[src/rtl/mem_defs_pkg.sv]
// Shared encodings for the memory-access stage: access sizes and FSM states.
package mem_defs_pkg;

  localparam logic [1:0] MEM_SIZE_B = 2'b00;
  localparam logic [1:0] MEM_SIZE_H = 2'b01;
  localparam logic [1:0] MEM_SIZE_W = 2'b10;

  typedef enum logic [1:0] {
    IDLE        = 2'd0,
    WAIT_GNT    = 2'd1,
    WAIT_RVALID = 2'd2
  } mem_state_e;

  // A halfword needs an even address; a word (or the unused size 11) needs a
  // 4-byte aligned address. Bytes are always aligned.
  function automatic logic is_misaligned(input logic [1:0] size, input logic [1:0] off);
    logic mis;
    case (size)
      MEM_SIZE_B: mis = 1'b0;
      MEM_SIZE_H: mis = off[0];
      default:    mis = (off != 2'b00);
    endcase
    return mis;
  endfunction

endpackage

[src/rtl/mem_lsu_align.sv]
// Lane steering for the data bus: store byte-enables and replicated write
// data, and load byte/half/word extraction with sign or zero extension.
module mem_lsu_align
  import mem_defs_pkg::*;
(
  input  logic [1:0]  st_size_i,
  input  logic [1:0]  st_off_i,
  input  logic [31:0] st_data_i,
  output logic [3:0]  st_be_o,
  output logic [31:0] st_wdata_o,
  input  logic [1:0]  ld_size_i,
  input  logic [1:0]  ld_off_i,
  input  logic        ld_unsigned_i,
  input  logic [31:0] ld_rdata_i,
  output logic [31:0] ld_data_o
);

  logic [7:0]  ld_byte;
  logic [15:0] ld_half;

  // Store side: enable the addressed lanes and replicate data into every lane.
  always_comb begin
    st_be_o    = 4'b1111;
    st_wdata_o = st_data_i;
    case (st_size_i)
      MEM_SIZE_B: begin
        st_be_o    = 4'b0001 << st_off_i;
        st_wdata_o = {4{st_data_i[7:0]}};
      end
      MEM_SIZE_H: begin
        st_be_o    = 4'b0011 << {st_off_i[1], 1'b0};
        st_wdata_o = {2{st_data_i[15:0]}};
      end
      default: begin
        st_be_o    = 4'b1111;
        st_wdata_o = st_data_i;
      end
    endcase
  end

  // Load side: pick the addressed lane, then extend to 32 bits.
  always_comb begin
    ld_byte   = ld_rdata_i[{ld_off_i, 3'b000} +: 8];
    ld_half   = ld_rdata_i[{ld_off_i[1], 4'b0000} +: 16];
    ld_data_o = ld_rdata_i;
    case (ld_size_i)
      MEM_SIZE_B: ld_data_o = ld_unsigned_i ? {24'b0, ld_byte}
                                            : {{24{ld_byte[7]}}, ld_byte};
      MEM_SIZE_H: ld_data_o = ld_unsigned_i ? {16'b0, ld_half}
                                            : {{16{ld_half[15]}}, ld_half};
      default:    ld_data_o = ld_rdata_i;
    endcase
  end

endmodule

[src/rtl/mem_stage.sv]
// Memory-access stage: drives the req/gnt/rvalid data bus for loads and
// stores, stalls upstream while an access is outstanding, and passes
// non-memory instructions straight through in the same cycle.
module mem_stage
  import mem_defs_pkg::*;
#(
  parameter int unsigned TIMEOUT_CYCLES = 16
) (
  input  logic        clk,
  input  logic        rst,
  input  logic        ex_mem_reg_valid_i,
  input  logic [31:0] ex_mem_reg_op_c_i,
  input  logic [31:0] ex_mem_reg_op_b_i,
  input  logic [4:0]  ex_mem_reg_reg_waddr_i,
  input  logic        ex_mem_reg_reg_we_i,
  input  logic        ex_mem_reg_mem_re_i,
  input  logic        ex_mem_reg_mem_we_i,
  input  logic [1:0]  ex_mem_reg_mem_size_i,
  input  logic        ex_mem_reg_mem_unsigned_i,
  output logic        dmem_req_o,
  output logic        dmem_we_o,
  output logic [31:0] dmem_addr_o,
  output logic [3:0]  dmem_be_o,
  output logic [31:0] dmem_wdata_o,
  input  logic        dmem_gnt_i,
  input  logic        dmem_rvalid_i,
  input  logic [31:0] dmem_rdata_i,
  output logic        mem_valid_o,
  output logic [31:0] mem_op_c_o,
  output logic [4:0]  mem_reg_waddr_o,
  output logic        mem_reg_we_o,
  output logic        mem_stall_o,
  output logic        mem_misalign_o,
  output logic        mem_bus_err_o
);

  localparam int CNT_W = (TIMEOUT_CYCLES > 2) ? $clog2(TIMEOUT_CYCLES) : 1;
  localparam logic [CNT_W-1:0] CNT_LAST = CNT_W'(TIMEOUT_CYCLES - 1);

  mem_state_e       state_q;
  logic [CNT_W-1:0] cnt_q;
  logic [1:0]       size_q;
  logic             uns_q;
  logic [1:0]       off_q;

  logic        is_mem, misal, mem_go, passthru, timeout, complete;
  logic [3:0]  st_be;
  logic [31:0] st_wdata, ld_data;

  assign is_mem   = ex_mem_reg_valid_i & (ex_mem_reg_mem_re_i | ex_mem_reg_mem_we_i);
  assign misal    = is_mem & is_misaligned(ex_mem_reg_mem_size_i, ex_mem_reg_op_c_i[1:0]);
  assign mem_go   = is_mem & ~misal;
  assign passthru = ex_mem_reg_valid_i & ~(ex_mem_reg_mem_re_i | ex_mem_reg_mem_we_i);
  assign timeout  = (state_q == WAIT_RVALID) & ~dmem_rvalid_i & (cnt_q == CNT_LAST);
  assign complete = (state_q == WAIT_RVALID) & (dmem_rvalid_i | timeout);

  mem_lsu_align u_align (
    .st_size_i     (ex_mem_reg_mem_size_i),
    .st_off_i      (ex_mem_reg_op_c_i[1:0]),
    .st_data_i     (ex_mem_reg_op_b_i),
    .st_be_o       (st_be),
    .st_wdata_o    (st_wdata),
    .ld_size_i     (size_q),
    .ld_off_i      (off_q),
    .ld_unsigned_i (uns_q),
    .ld_rdata_i    (dmem_rdata_i),
    .ld_data_o     (ld_data)
  );

  // Access FSM, response timeout counter and the load-format latches.
  always_ff @(posedge clk) begin
    if (rst) begin
      state_q <= IDLE;
      cnt_q   <= '0;
      size_q  <= '0;
      uns_q   <= 1'b0;
      off_q   <= '0;
    end else begin
      case (state_q)
        IDLE: begin
          if (mem_go) begin
            size_q  <= ex_mem_reg_mem_size_i;
            uns_q   <= ex_mem_reg_mem_unsigned_i;
            off_q   <= ex_mem_reg_op_c_i[1:0];
            cnt_q   <= '0;
            state_q <= dmem_gnt_i ? WAIT_RVALID : WAIT_GNT;
          end
        end
        WAIT_GNT: begin
          if (dmem_gnt_i) begin
            cnt_q   <= '0;
            state_q <= WAIT_RVALID;
          end
        end
        WAIT_RVALID: begin
          if (complete) begin
            cnt_q   <= '0;
            state_q <= IDLE;
          end else begin
            cnt_q <= cnt_q + 1'b1;
          end
        end
        default: state_q <= IDLE;
      endcase
    end
  end

  // Bus and writeback outputs; everything is forced low while in reset.
  always_comb begin
    dmem_req_o      = 1'b0;
    dmem_we_o       = 1'b0;
    dmem_addr_o     = '0;
    dmem_be_o       = '0;
    dmem_wdata_o    = '0;
    mem_valid_o     = 1'b0;
    mem_op_c_o      = '0;
    mem_reg_waddr_o = '0;
    mem_reg_we_o    = 1'b0;
    mem_stall_o     = 1'b0;
    mem_misalign_o  = 1'b0;
    mem_bus_err_o   = 1'b0;
    if (!rst) begin
      dmem_req_o = ((state_q == IDLE) & mem_go) | (state_q == WAIT_GNT);
      if (dmem_req_o) begin
        dmem_we_o    = ex_mem_reg_mem_we_i;
        dmem_addr_o  = {ex_mem_reg_op_c_i[31:2], 2'b00};
        dmem_be_o    = st_be;
        dmem_wdata_o = ex_mem_reg_mem_we_i ? st_wdata : 32'h0;
      end
      mem_stall_o    = mem_go & ~complete;
      mem_misalign_o = misal;
      mem_bus_err_o  = timeout;
      mem_valid_o    = passthru | misal | complete;
      if (mem_valid_o) begin
        mem_reg_waddr_o = ex_mem_reg_reg_waddr_i;
        mem_op_c_o      = ex_mem_reg_op_c_i;
      end
      if (complete & dmem_rvalid_i & ex_mem_reg_mem_re_i)
        mem_op_c_o = ld_data;
      if (passthru | (complete & dmem_rvalid_i))
        mem_reg_we_o = ex_mem_reg_reg_we_i;
    end
  end

endmodule

[config.mk]
export PLATFORM = asap7
export DESIGN_NAME = mem_stage
export DESIGN_NICKNAME = d
export VERILOG_FILES = /design/src/rtl/mem_defs_pkg.sv /design/src/rtl/mem_lsu_align.sv /design/src/rtl/mem_stage.sv
export SDC_FILE = /design/constraint.sdc
export NUM_CORES = 1
export LEC_CHECK = 0
export ABC_AREA = 0
export BUFFER_PORTS_ARGS = -buffer_cell BUFx4_ASAP7_75t_R
export CORE_MARGIN = 0.75
export CORE_UTILIZATION = 44
export CORNER = BC
export CTS_CLUSTER_DIAMETER = 50
export CTS_CLUSTER_SIZE = 14
export DETAILED_ROUTE_END_ITERATION = 6
export MAX_ROUTING_LAYER = M5
export PLACE_DENSITY = 0.81
export SLEW_MARGIN = 40
export SYNTH_ARGS = -nofsm -noshare
export SYNTH_HDL_FRONTEND = slang
export SYNTH_HIERARCHICAL = 1
export SYNTH_MINIMUM_KEEP_SIZE = 0
export SYNTH_SLANG_ARGS = --single-unit
[constraint.sdc]
# times in ps, capacitances in fF
create_clock -name clk -period 210 [get_ports clk]
set_input_delay 0 -clock clk [delete_from_list [all_inputs] [get_ports clk]]
set_output_delay 0 -clock clk [all_outputs]
set_load 5 [all_outputs]
==> summary.md, run 1 <==
| Metric | Value |
|---|---|
| Status | finished, violations left |
| Failing checks | setup timing |
| Initial Util | 0.451 |
| DP Worst Slack | 4.16 ps |
| Synth Register Bits | 11 |
| Wirelength per Cell | 2.26 um |
| GRT Util Overall | 0.185 |
| Num ports | 224 |
| Slew headroom | 0.736 |
| Commonest non-fill, non-tap cell in the layout | BUFx4 |
| Critical-path cell with the highest stage delay | DFFHQNx1 |
| Fin crit period | 229 ps |
| Largest net degree at the start of global routing | 49 |
| Clock buffer depth | 2 |
| Max Slew Vio Count | 0 |
| IO buf count | 221 |
| Fmax achieved | 4370 MHz |
| Slowest cell delay on critical path | 43 ps |
| Top delay family on crit path | compound AO/OA/AOI/OAI gates |
| Net Sw Frac | 0.390 |
| Logic pwr share | 0.778 |
| Fillers | 504 |
| Initial DRC count | 139 |
| WP buf/inv | 3 |
| DR WL M4 | 252 um |
| Pin slew with the least headroom to its limit | 84.5 ps |
| Startpoint types | flip-flop |
| Share of post-route cells with drive strength above 1 | 0.661 |
| Synth warnings | 33 |
| Clock slew at reported path FFs | 16 ps |
| RSZ-0062 raised after global routing | yes |
| Final ANT Viol Nets | 0 |
| Mean Syn Cell Area | 0.100 um^2 |
| CP cell instances | INVx2, AND2x2, AO21x2, AO22x2, BUFx6f, AO221x1, AO32x1, BUFx6f |
| Final Wtd Congestion | 0.692 |
| Peak VDD IR | 3.14 mV |
| Synth top area share | 0.169 |
| Syn Inst Count | 408 |
| Synth area leaders | AND2x2 17%, AO21x1 15%, AO32x1 8.6% |
| Final worst-path cycle share | 1.09 |
| Remaining DRCs | 0 |
| Library cells used by synthesis | 36 |
| Clk pwr share | 0.085 |
| Worst Path Max Fanout | 7 |
| CP endpoint kind | output pin |
| First-pass GRT wire length | 2310 um |
| Via count | 5067 |
| Compound-Gate Fraction of Synth Area | 0.467 |
| Min-Delay Path Class | primary input to flip-flop |
| Drt first pass iters | 4 |
| Num Clock Sinks | 11 |
| TritonCTS clock tree | built |
| Ys async rst share | 0 |
| # diodes | 0 |
| Vias in the first global route | 4681 |
| M3 wire len | 706 um |
| Commonest non-fill, non-tap cells in the layout | 191 x BUFx4, 73 x AND2x2, 69 x AO21x1 |
| P_int | 0.385 mW |
| Reg power frac | 0.137 |
| CTS buffer count | 3 |
| Clock root buffer | BUFx2 |
| Die W | 11.1 um |
| Final setup violating endpoints | 35 |
| Core Area | 90.8 um^2 |
| CP arrival | 229 ps |
| Largest area contributor in the netlist | AND2x2 |
| Area Growth Syn to Fin | 63.9% |
| Max Clock Skew | 1.86 ps |
| Most frequent CP cell | BUFx6f |
| Seq/Total Area, Yosys | 0.0784 |
| Xor and xnor fraction of the mapped netlist area | 0 |
| Final wirelength | 1550 um |
| Adder-cell share of the synthesized area | 0 |
| Max_cap viols | 0 |
| Full die area | 124 um^2 |
| Final Hold Vio Count | 0 |
| Largest family of logic cells by synthesized area | compound AO/OA/AOI/OAI gates |
| Fin Hold WS | 2.90 ps |
| PnR worst setup slack | -18.9 ps |
| H-Tree Depth | 1 |
| CP required | 210 ps |
| Final nets | 732 |
| HPWL after DPL | 1180 um |
| Main synth FF type | DFFHQNx1 |
| Cell Rows | 35 |
| Power density over the cells | 9400 nW/um^2 |
| Synthesized area | 40.9 um^2 |
| Static Leak | 51.1 nW |
| Kind of critical path | flip-flop to output pin |
| Die height | 11.1 um |
| Simple-Gate Fraction of Synth Area | 0.310 |
| M2 Wirelength | 539 um |
| Via/cell ratio | 7.35 |
| Net Switching | 0.246 mW |
| Total gr overflow | 0 |
| Later-pin clock latency in the skew report | 30 ps |
## layout make-up
class	count	area, um^2	area share
repair buffers	257	27.7	0.413
flip-flops and latches	11	3.21	0.0478
clock buffers	4	0.292	0.00435
multi-input cells	316	32.4	0.483
well taps	70	2.04	0.0304
inverters	29	1.33	0.0198
tie cells	2	0.0875	0.00130
## registers in the layout, summed over array words and instances (netlist names)
register	cells
cnt_q	4
state_q	2
size_q	2
off_q	2
uns_q	1
## final timing paths
path | start | slack (ps) | cells past startpoint | end
setup / recovery | off_q[1] | -19 | 8 | mem_op_c_o[15]
hold / removal | dmem_gnt_i | 3 | 3 | state_q[1]
setup reg to reg | state_q[0] | 48 | 4 | off_q[1]
hold reg to reg | cnt_q[3] | 37 | 1 | cnt_q[3]
## routing by layer
| layer | GRT usage | part of all wire | vias to the layer above |
|---|---|---|---|
| M6 | - | 0 | 0 |
| M1 | - | - | 1919 |
| M7 | - | 0 | - |
| M3 | 0.279 | 0.45 | 487 |
| M5 | 0.0279 | 0.036 | 0 |
| M2 | 0.305 | 0.35 | 2580 |
| M4 | 0.0795 | 0.16 | 81 |
## repair_timing
item	in CTS	in global routing
gates cloned	3	3
setup endpoints to repair	38	42
pin swaps	6	8
setup buffers	4	3
gates resized for setup	55	29
hold endpoints to repair	5	0
hold buffers	4	0
## tightest hold or removal path: cells and delay by family
family          cells  cell delay, ps
compound gates      1              16
buf+inv             2              29
## cell families after synthesis
logic type             count (synthesis)
flip-flops                            11
AO/OA/AOI/OAI                        174
buffers and inverters                 81
AND/OR/NAND/NOR                      141
other                                  1
## Yosys cell counts (8+ instances only)
master and number:
INVx1 28, AO222x2 12, AND2x2 79, OA21x2 31, NAND2x1 8, AND3x1 35
BUFx2 41, DFFHQNx1 11, AO32x1 30, AO21x1 69
## per-stage QoR
stage | instance area, um^2 | utilization | std cells | setup TNS, ps | total power [mW]
2_1_floorplan | 41.0 | - | 409 | 0 | 0.394
3_3_place_gp | 63.0 | 0.694 | 668 | 0 | 0.539
3_5_place_dp | 63.0 | 0.694 | 668 | 0 | 0.542
4_1_cts | 65.7 | 0.723 | 683 | -379 | 0.616
5_1_grt | 67.1 | 0.739 | 689 | -623 | 0.647
6_report | 67.1 | 0.739 | 689 | -426 | 0.631
## power by group through the flow
stage	sequential [mW]	clock, mW	combinational, mW
5_1_grt	0.0862	0.0564	0.504
4_1_cts	0.0862	0.0535	0.476
6_report	0.0862	0.0536	0.491
3_3_place_gp	0.0888	0	0.451
3_5_place_dp	0.0889	0	0.453
2_1_floorplan	0.0886	0	0.305
(Power assumes the default switching activity.)
==> run 2, diff against run 1 <==
--- a/config.mk
+++ b/config.mk
@@ -7,7 +7,6 @@
 export LEC_CHECK = 0
 export ABC_AREA = 0
 export BUFFER_PORTS_ARGS = -buffer_cell BUFx4_ASAP7_75t_R
-export CORE_MARGIN = 0.75
 export CORE_UTILIZATION = 44
 export CORNER = BC
 export CTS_CLUSTER_DIAMETER = 50
==> run 2 against run 1 <==
Against the previous run:
- the run still ends with setup timing unresolved
- critical path depth unchanged
- combinational power about the same
- via count about the same
- clock skew increased by 0.34 ps
- routed wire length increased by 3.0%
- fmax increased by 1.1%
- non-clock buffer count increased by 6
- global-route usage decreased by 1.0 points
- power decreased by 0.17%
- core utilization increased by 0.32 points
- design area increased by 0.43%
==> summary.md, run 2 (same netlist as run 1, synthesis figures left out) <==
| Metric | Value |
|---|---|
| Total power | 0.629 mW |
| Die height | 11.6 um |
| Sequential cell area | 3.21 um^2 |
| Clock buffer depth | 2 |
| Final nets | 738 |
| Fillers | 506 |
| Failing checks | setup timing |
| Final wirelength | 1600 um |
| Total gr overflow | 0 |
| Min-Delay Path Class | primary input to flip-flop |
| Hold Crit Depth | 3 |
| Hold Path Sink | state_q[1] |
| Clock root buffer | BUFx2 |
| Cell Rows | 35 |
| Power density over the cells | 9340 nW/um^2 |
| Num Clock Sinks | 11 |
| Largest net degree at the start of global routing | 50 |
| HPWL after DPL | 1210 um |
| CP endpoint kind | output pin |
| Share of post-route cells with drive strength above 1 | 0.669 |
| Reg-to-reg endpoint | off_q[1] |
| Top sig layer | M5 |
| Startpoint types | flip-flop |
| Max Clock Skew | 2.20 ps |
| Final Wtd Congestion | 0.642 |
| Core Area | 90.8 um^2 |
| Via count | 5071 |
| Via/cell ratio | 7.30 |
| Final worst-path cycle share | 1.08 |
| DP Worst Slack | -0.494 ps |
| Clock slew at reported path FFs | 17 ps |
| Worst Path Max Fanout | 7 |
| R2r setup slk | 43 ps |
| Final Instance Area | 67.4 um^2 |
| M3 wire len | 711 um |
| Final Util | 0.742 |
| M2 Wirelength | 542 um |
| TritonCTS clock tree | built |
| Slew headroom | 0.743 |
| Die W | 11.6 um |
| Kind of critical path | flip-flop to output pin |
| Fmax achieved | 4420 MHz |
| CP arrival | 226 ps |
| GRT Util Overall | 0.175 |
| Initial DRC count | 150 |
| RR Startpoint | state_q[0] |
| Min-delay src | dmem_gnt_i |
| Drt first pass iters | 4 |
| DR WL M4 | 287 um |
| Worst Reg-to-Reg Cells | 5 |
| Commonest non-fill, non-tap cells in the layout | 194 x BUFx4, 78 x AND2x2, 69 x AO21x1 |
| Max reg flops | 4 |
| Pin slew with the least headroom to its limit | 82.2 ps |
| CP required | 210 ps |
| PnR worst setup slack | -16.5 ps |
| Final setup violating endpoints | 32 |
| Wirelength per Cell | 2.30 um |
| Initial Util | 0.451 |
| IO buf count | 221 |
| Status | finished, violations left |
| Fin crit period | 226 ps |
| CTS buffer count | 3 |
| Commonest non-fill, non-tap cell in the layout | BUFx4 |
| H-Tree Depth | 1 |
| Max Slew Vio Count | 0 |
| Top reg by flops | cnt_q |
| First-pass GRT wire length | 2380 um |
| # diodes | 0 |
| Max_cap viols | 0 |
| Static Leak | 51.4 nW |
| Area Growth Syn to Fin | 64.6% |
| Peak VDD IR | 3.69 mV |
| Vias in the first global route | 4720 |
| Remaining DRCs | 0 |
| RSZ-0062 raised after global routing | yes |
| Post-DP Area | 62.9 um^2 |
| Multi-input gate area | 32.2 um^2 |
| Final ANT Viol Nets | 0 |
| Num ports | 224 |
| Later-pin clock latency in the skew report | 30 ps |
| Full die area | 136 um^2 |
| Final Hold Vio Count | 0 |
[run 2: routing by layer]
metal	global-route usage	up-vias
M7	-	-
M6	-	0
M5	0.0245	0
M4	0.0807	78
M3	0.256	497
M2	0.294	2565
M1	-	1931
[run 2: through the flow]
stage | TNS [ps] | instances | hold slack (ps)
2_1_floorplan | 0 | 409 | 4.39
3_3_place_gp | 0 | 669 | 24.0
3_5_place_dp | -1.20 | 669 | 24.1
4_1_cts | -315 | 686 | 2.31
5_1_grt | -565 | 695 | 2.84
6_report | -359 | 695 | 2.24
[run 2: worst max-delay path, cell delays in order (launching register included)]
cell and delay [ps]:
DFFHQNx1 41, INVx2 11, INVx1 13, AO21x2 23, AO22x2 28, BUFx6f 18, AO221x1 21, AO32x1 25
BUFx6f 15
[run 2: cell type report]
type,count,share of cell area
Multi-Input combinational cell,316,0.478
Timing Repair Buffer,263,0.418
Sequential cell,11,0.0476
Tap cell,70,0.0303
Inverter,29,0.0208
Clock buffer,4,0.00433
Tie cell,2,0.00130
[run 2: power breakdown]
part	internal [mW]	leakage, nW	switching, mW
Combinational	0.275	49.4	0.215
Clock	0.0253	0.174	0.0276
Sequential	0.0838	1.80	0.00242
Total	0.385	51.4	0.245
[run 2: how the worst max path moves through the flow]
stage	startpoint	endpoint	slack, ps
floorplan	off_q[1]	mem_op_c_o[13]	20
global placement	size_q[1]	mem_op_c_o[28]	3
detailed placement	size_q[1]	mem_op_c_o[27]	-0.5
CTS	off_q[1]	mem_op_c_o[15]	-14
global route	off_q[1]	mem_op_c_o[15]	-24
finish	off_q[1]	mem_op_c_o[15]	-16
[run 2: what timing repair did]
item / CTS / global route
endpoints found under the hold margin: 5 / 0
gates cloned: 2 / 5
setup buffers: 7 / 4
resized for setup: 62 / 22
hold buffers: 4 / 0
endpoints found under the setup margin: 38 / 47
pin swaps: 8 / 4
==> run 3, diff against run 2 <==
--- a/config.mk
+++ b/config.mk
@@ -7,6 +7,7 @@
 export LEC_CHECK = 0
 export ABC_AREA = 0
 export BUFFER_PORTS_ARGS = -buffer_cell BUFx4_ASAP7_75t_R
+export CORE_MARGIN = 1.2
 export CORE_UTILIZATION = 44
 export CORNER = BC
 export CTS_CLUSTER_DIAMETER = 50
==> run 3 against run 2 <==
Against the previous run:
- the run still ends with setup timing unresolved
- register-to-register slack hardly changed
- core utilization is 1.1 points higher
- count of clock-buffer cells in the layout stayed put
- sequential power hardly changed
- non-clock buffer count is 4 higher
- global-route usage is 0.84 points lower
- first-iteration DRC count is 41% higher
- final cell count is 0.72% higher
- largest cell class unchanged
==> summary.md, run 3 (same netlist as run 1, synthesis figures left out) <==
| Metric | Value |
|---|---|
| Top delay family on crit path | compound AO/OA/AOI/OAI gates |
| Clk pwr share | 0.082 |
| M2 Wirelength | 592 um |
| Num ports | 224 |
| Final ANT Viol Nets | 0 |
| Static Leak | 51.9 nW |
| Min-Delay Path Class | primary input to flip-flop |
| Critical-path cell with the highest stage delay | DFFHQNx1 |
| P_int | 0.391 mW |
| Final Wtd Congestion | 0.690 |
| Commonest non-fill, non-tap cell in the layout | BUFx4 |
| Area Growth Syn to Fin | 66.2% |
| Status | finished, violations left |
| Fmax achieved | 4390 MHz |
| RSZ-0062 raised after global routing | yes |
| Worst Path Max Fanout | 6 |
| Net Switching | 0.247 mW |
| Slowest cell delay on critical path | 43 ps |
| Commonest non-fill, non-tap cells in the layout | 196 x BUFx4, 74 x AND2x2, 69 x AO21x1 |
| Wirelength per Cell | 2.40 um |
| CP endpoint kind | output pin |
| WP buf/inv | 3 |
| Clock root buffer | BUFx2 |
| Final wirelength | 1680 um |
| CTS buffer count | 3 |
| Total gr overflow | 0 |
| Final worst-path cycle share | 1.09 |
| Final setup violating endpoints | 36 |
| DR WL M4 | 295 um |
| Clock buffer depth | 2 |
| Final nets | 743 |
| Max Clock Skew | 1.33 ps |
| RR Startpoint | state_q[0] |
| Hold Path Sink | state_q[1] |
| Peak VDD IR | 2.90 mV |
| M3 wire len | 719 um |
| Hold Crit Depth | 3 |
| Core Area | 90.3 um^2 |
| Later-pin clock latency in the skew report | 30 ps |
| Pin slew with the least headroom to its limit | 84.8 ps |
| # diodes | 0 |
| Net Sw Frac | 0.387 |
| Initial Util | 0.453 |
| Finished Layout Cells | 700 |
| Dpl cells | 669 |
| Via count | 5196 |
| Share of post-route cells with drive strength above 1 | 0.670 |
| Die W | 12.0 um |
| Via/cell ratio | 7.42 |
| Logic pwr share | 0.783 |
| Full die area | 145 um^2 |
| TritonCTS clock tree | built |
| Slew headroom | 0.735 |
| Critical path depth | 8 |
| Clock slew at reported path FFs | 15 ps |
| First-pass GRT wire length | 2450 um |
| IO buf count | 221 |
| Max_cap viols | 0 |
| Worst Reg-to-Reg Cells | 4 |
| Num Clock Sinks | 11 |
| Remaining DRCs | 0 |
| DP Worst Slack | -1.51 ps |
| Min-delay src | dmem_gnt_i |
| Fin crit period | 228 ps |
| GRT Util Overall | 0.166 |
| H-Tree Depth | 1 |
| Power density over the cells | 9380 nW/um^2 |
| CP required | 210 ps |
| Kind of critical path | flip-flop to output pin |
| Max reg flops | 4 |
| Die height | 12.0 um |
| Final Instance Area | 68.0 um^2 |
| Cell Rows | 35 |
| R2r setup slk | 44 ps |
| Post-DP Area | 62.9 um^2 |
| Final Hold Vio Count | 0 |
| CP cell instances | INVx2, AND2x2, AO21x2, AO22x2, BUFx3, OA21x2, AO32x1, BUFx4 |
| PnR worst setup slack | -18.0 ps |
| Reg-to-reg endpoint | off_q[0] |
| Top reg by flops | cnt_q |
| Max Slew Vio Count | 0 |
| Reg power frac | 0.136 |
| Total power | 0.638 mW |
| Initial DRC count | 212 |
| Startpoint types | flip-flop |
| Drt first pass iters | 4 |
| HPWL after DPL | 1280 um |
| Largest net degree at the start of global routing | 50 |
| Setup_tns | -465 ps |
| Vias in the first global route | 4683 |
| Failing checks | setup timing |
| CP arrival | 228 ps |
==> run 3: cell types whose count changed in the layout (fill, tap and decap cells not counted), sizes merged <==
cell  previous run  this run
BUF            267       271
AND2            79        80
==> run 3: power groups by stage <==
stage | clock network [mW] | logic, mW | registers (mW)
2_1_floorplan | 0 | 0.305 | 0.0886
6_report | 0.0521 | 0.500 | 0.0865
3_3_place_gp | 0 | 0.449 | 0.0887
5_1_grt | 0.0560 | 0.514 | 0.0867
4_1_cts | 0.0528 | 0.472 | 0.0865
3_5_place_dp | 0 | 0.452 | 0.0888
==> run 3: through the flow <==
step	util	hold slack, ps
final	0.753	2.65
after floorplan	-	4.39
after detailed placement	0.697	24.1
after global routing	0.753	1.46
after CTS	0.723	1.87
after global placement	0.697	24.0
==> run 3: layout make-up <==
cell class              instances  area [um^2]
clock buffers                   4        0.292
fillers                       474         22.3
inverters                      29         1.36
multi-input cells             317         32.5
flip-flops and latches         11         3.21
well taps                      70         2.04
tie cells                       2       0.0875
repair buffers                267         28.6
==> run 3: worst max-delay path by stage <==
stage / start / to / slack [ps]
final: off_q[1] / mem_op_c_o[26] / -18
after detailed placement: size_q[1] / mem_op_c_o[28] / -2
after global placement: size_q[1] / mem_op_c_o[27] / 1
after global routing: off_q[1] / mem_op_c_o[26] / -25
after CTS: off_q[1] / mem_op_c_o[20] / -16
after floorplan: off_q[1] / mem_op_c_o[13] / 20
==> run 3: repair_timing <==
| action | 4_1_cts | 5_1_grt |
|---|---|---|
| hold buffers | 4 | 0 |
| cloned | 2 | 7 |
| gates resized for setup | 51 | 39 |
| pin swaps | 6 | 5 |
| setup buffers | 3 | 11 |
| setup endpoints to repair | 38 | 39 |
| endpoints found under the hold margin | 5 | 0 |
==> run 3: routing by layer <==
| metal | global-route usage | vias to the layer above | share of wire |
|---|---|---|---|
| M1 | - | 1942 | - |
| M2 | 0.270 | 2610 | 0.35 |
| M3 | 0.235 | 560 | 0.43 |
| M4 | 0.0863 | 84 | 0.18 |
| M5 | 0.0354 | 0 | 0.043 |
| M6 | - | 0 | 0 |
| M7 | - | - | 0 |
==> run 3: worst min-delay path: stages <==
cell,delay [ps]
BUFx2,10
BUFx4,18
AO22x1,16
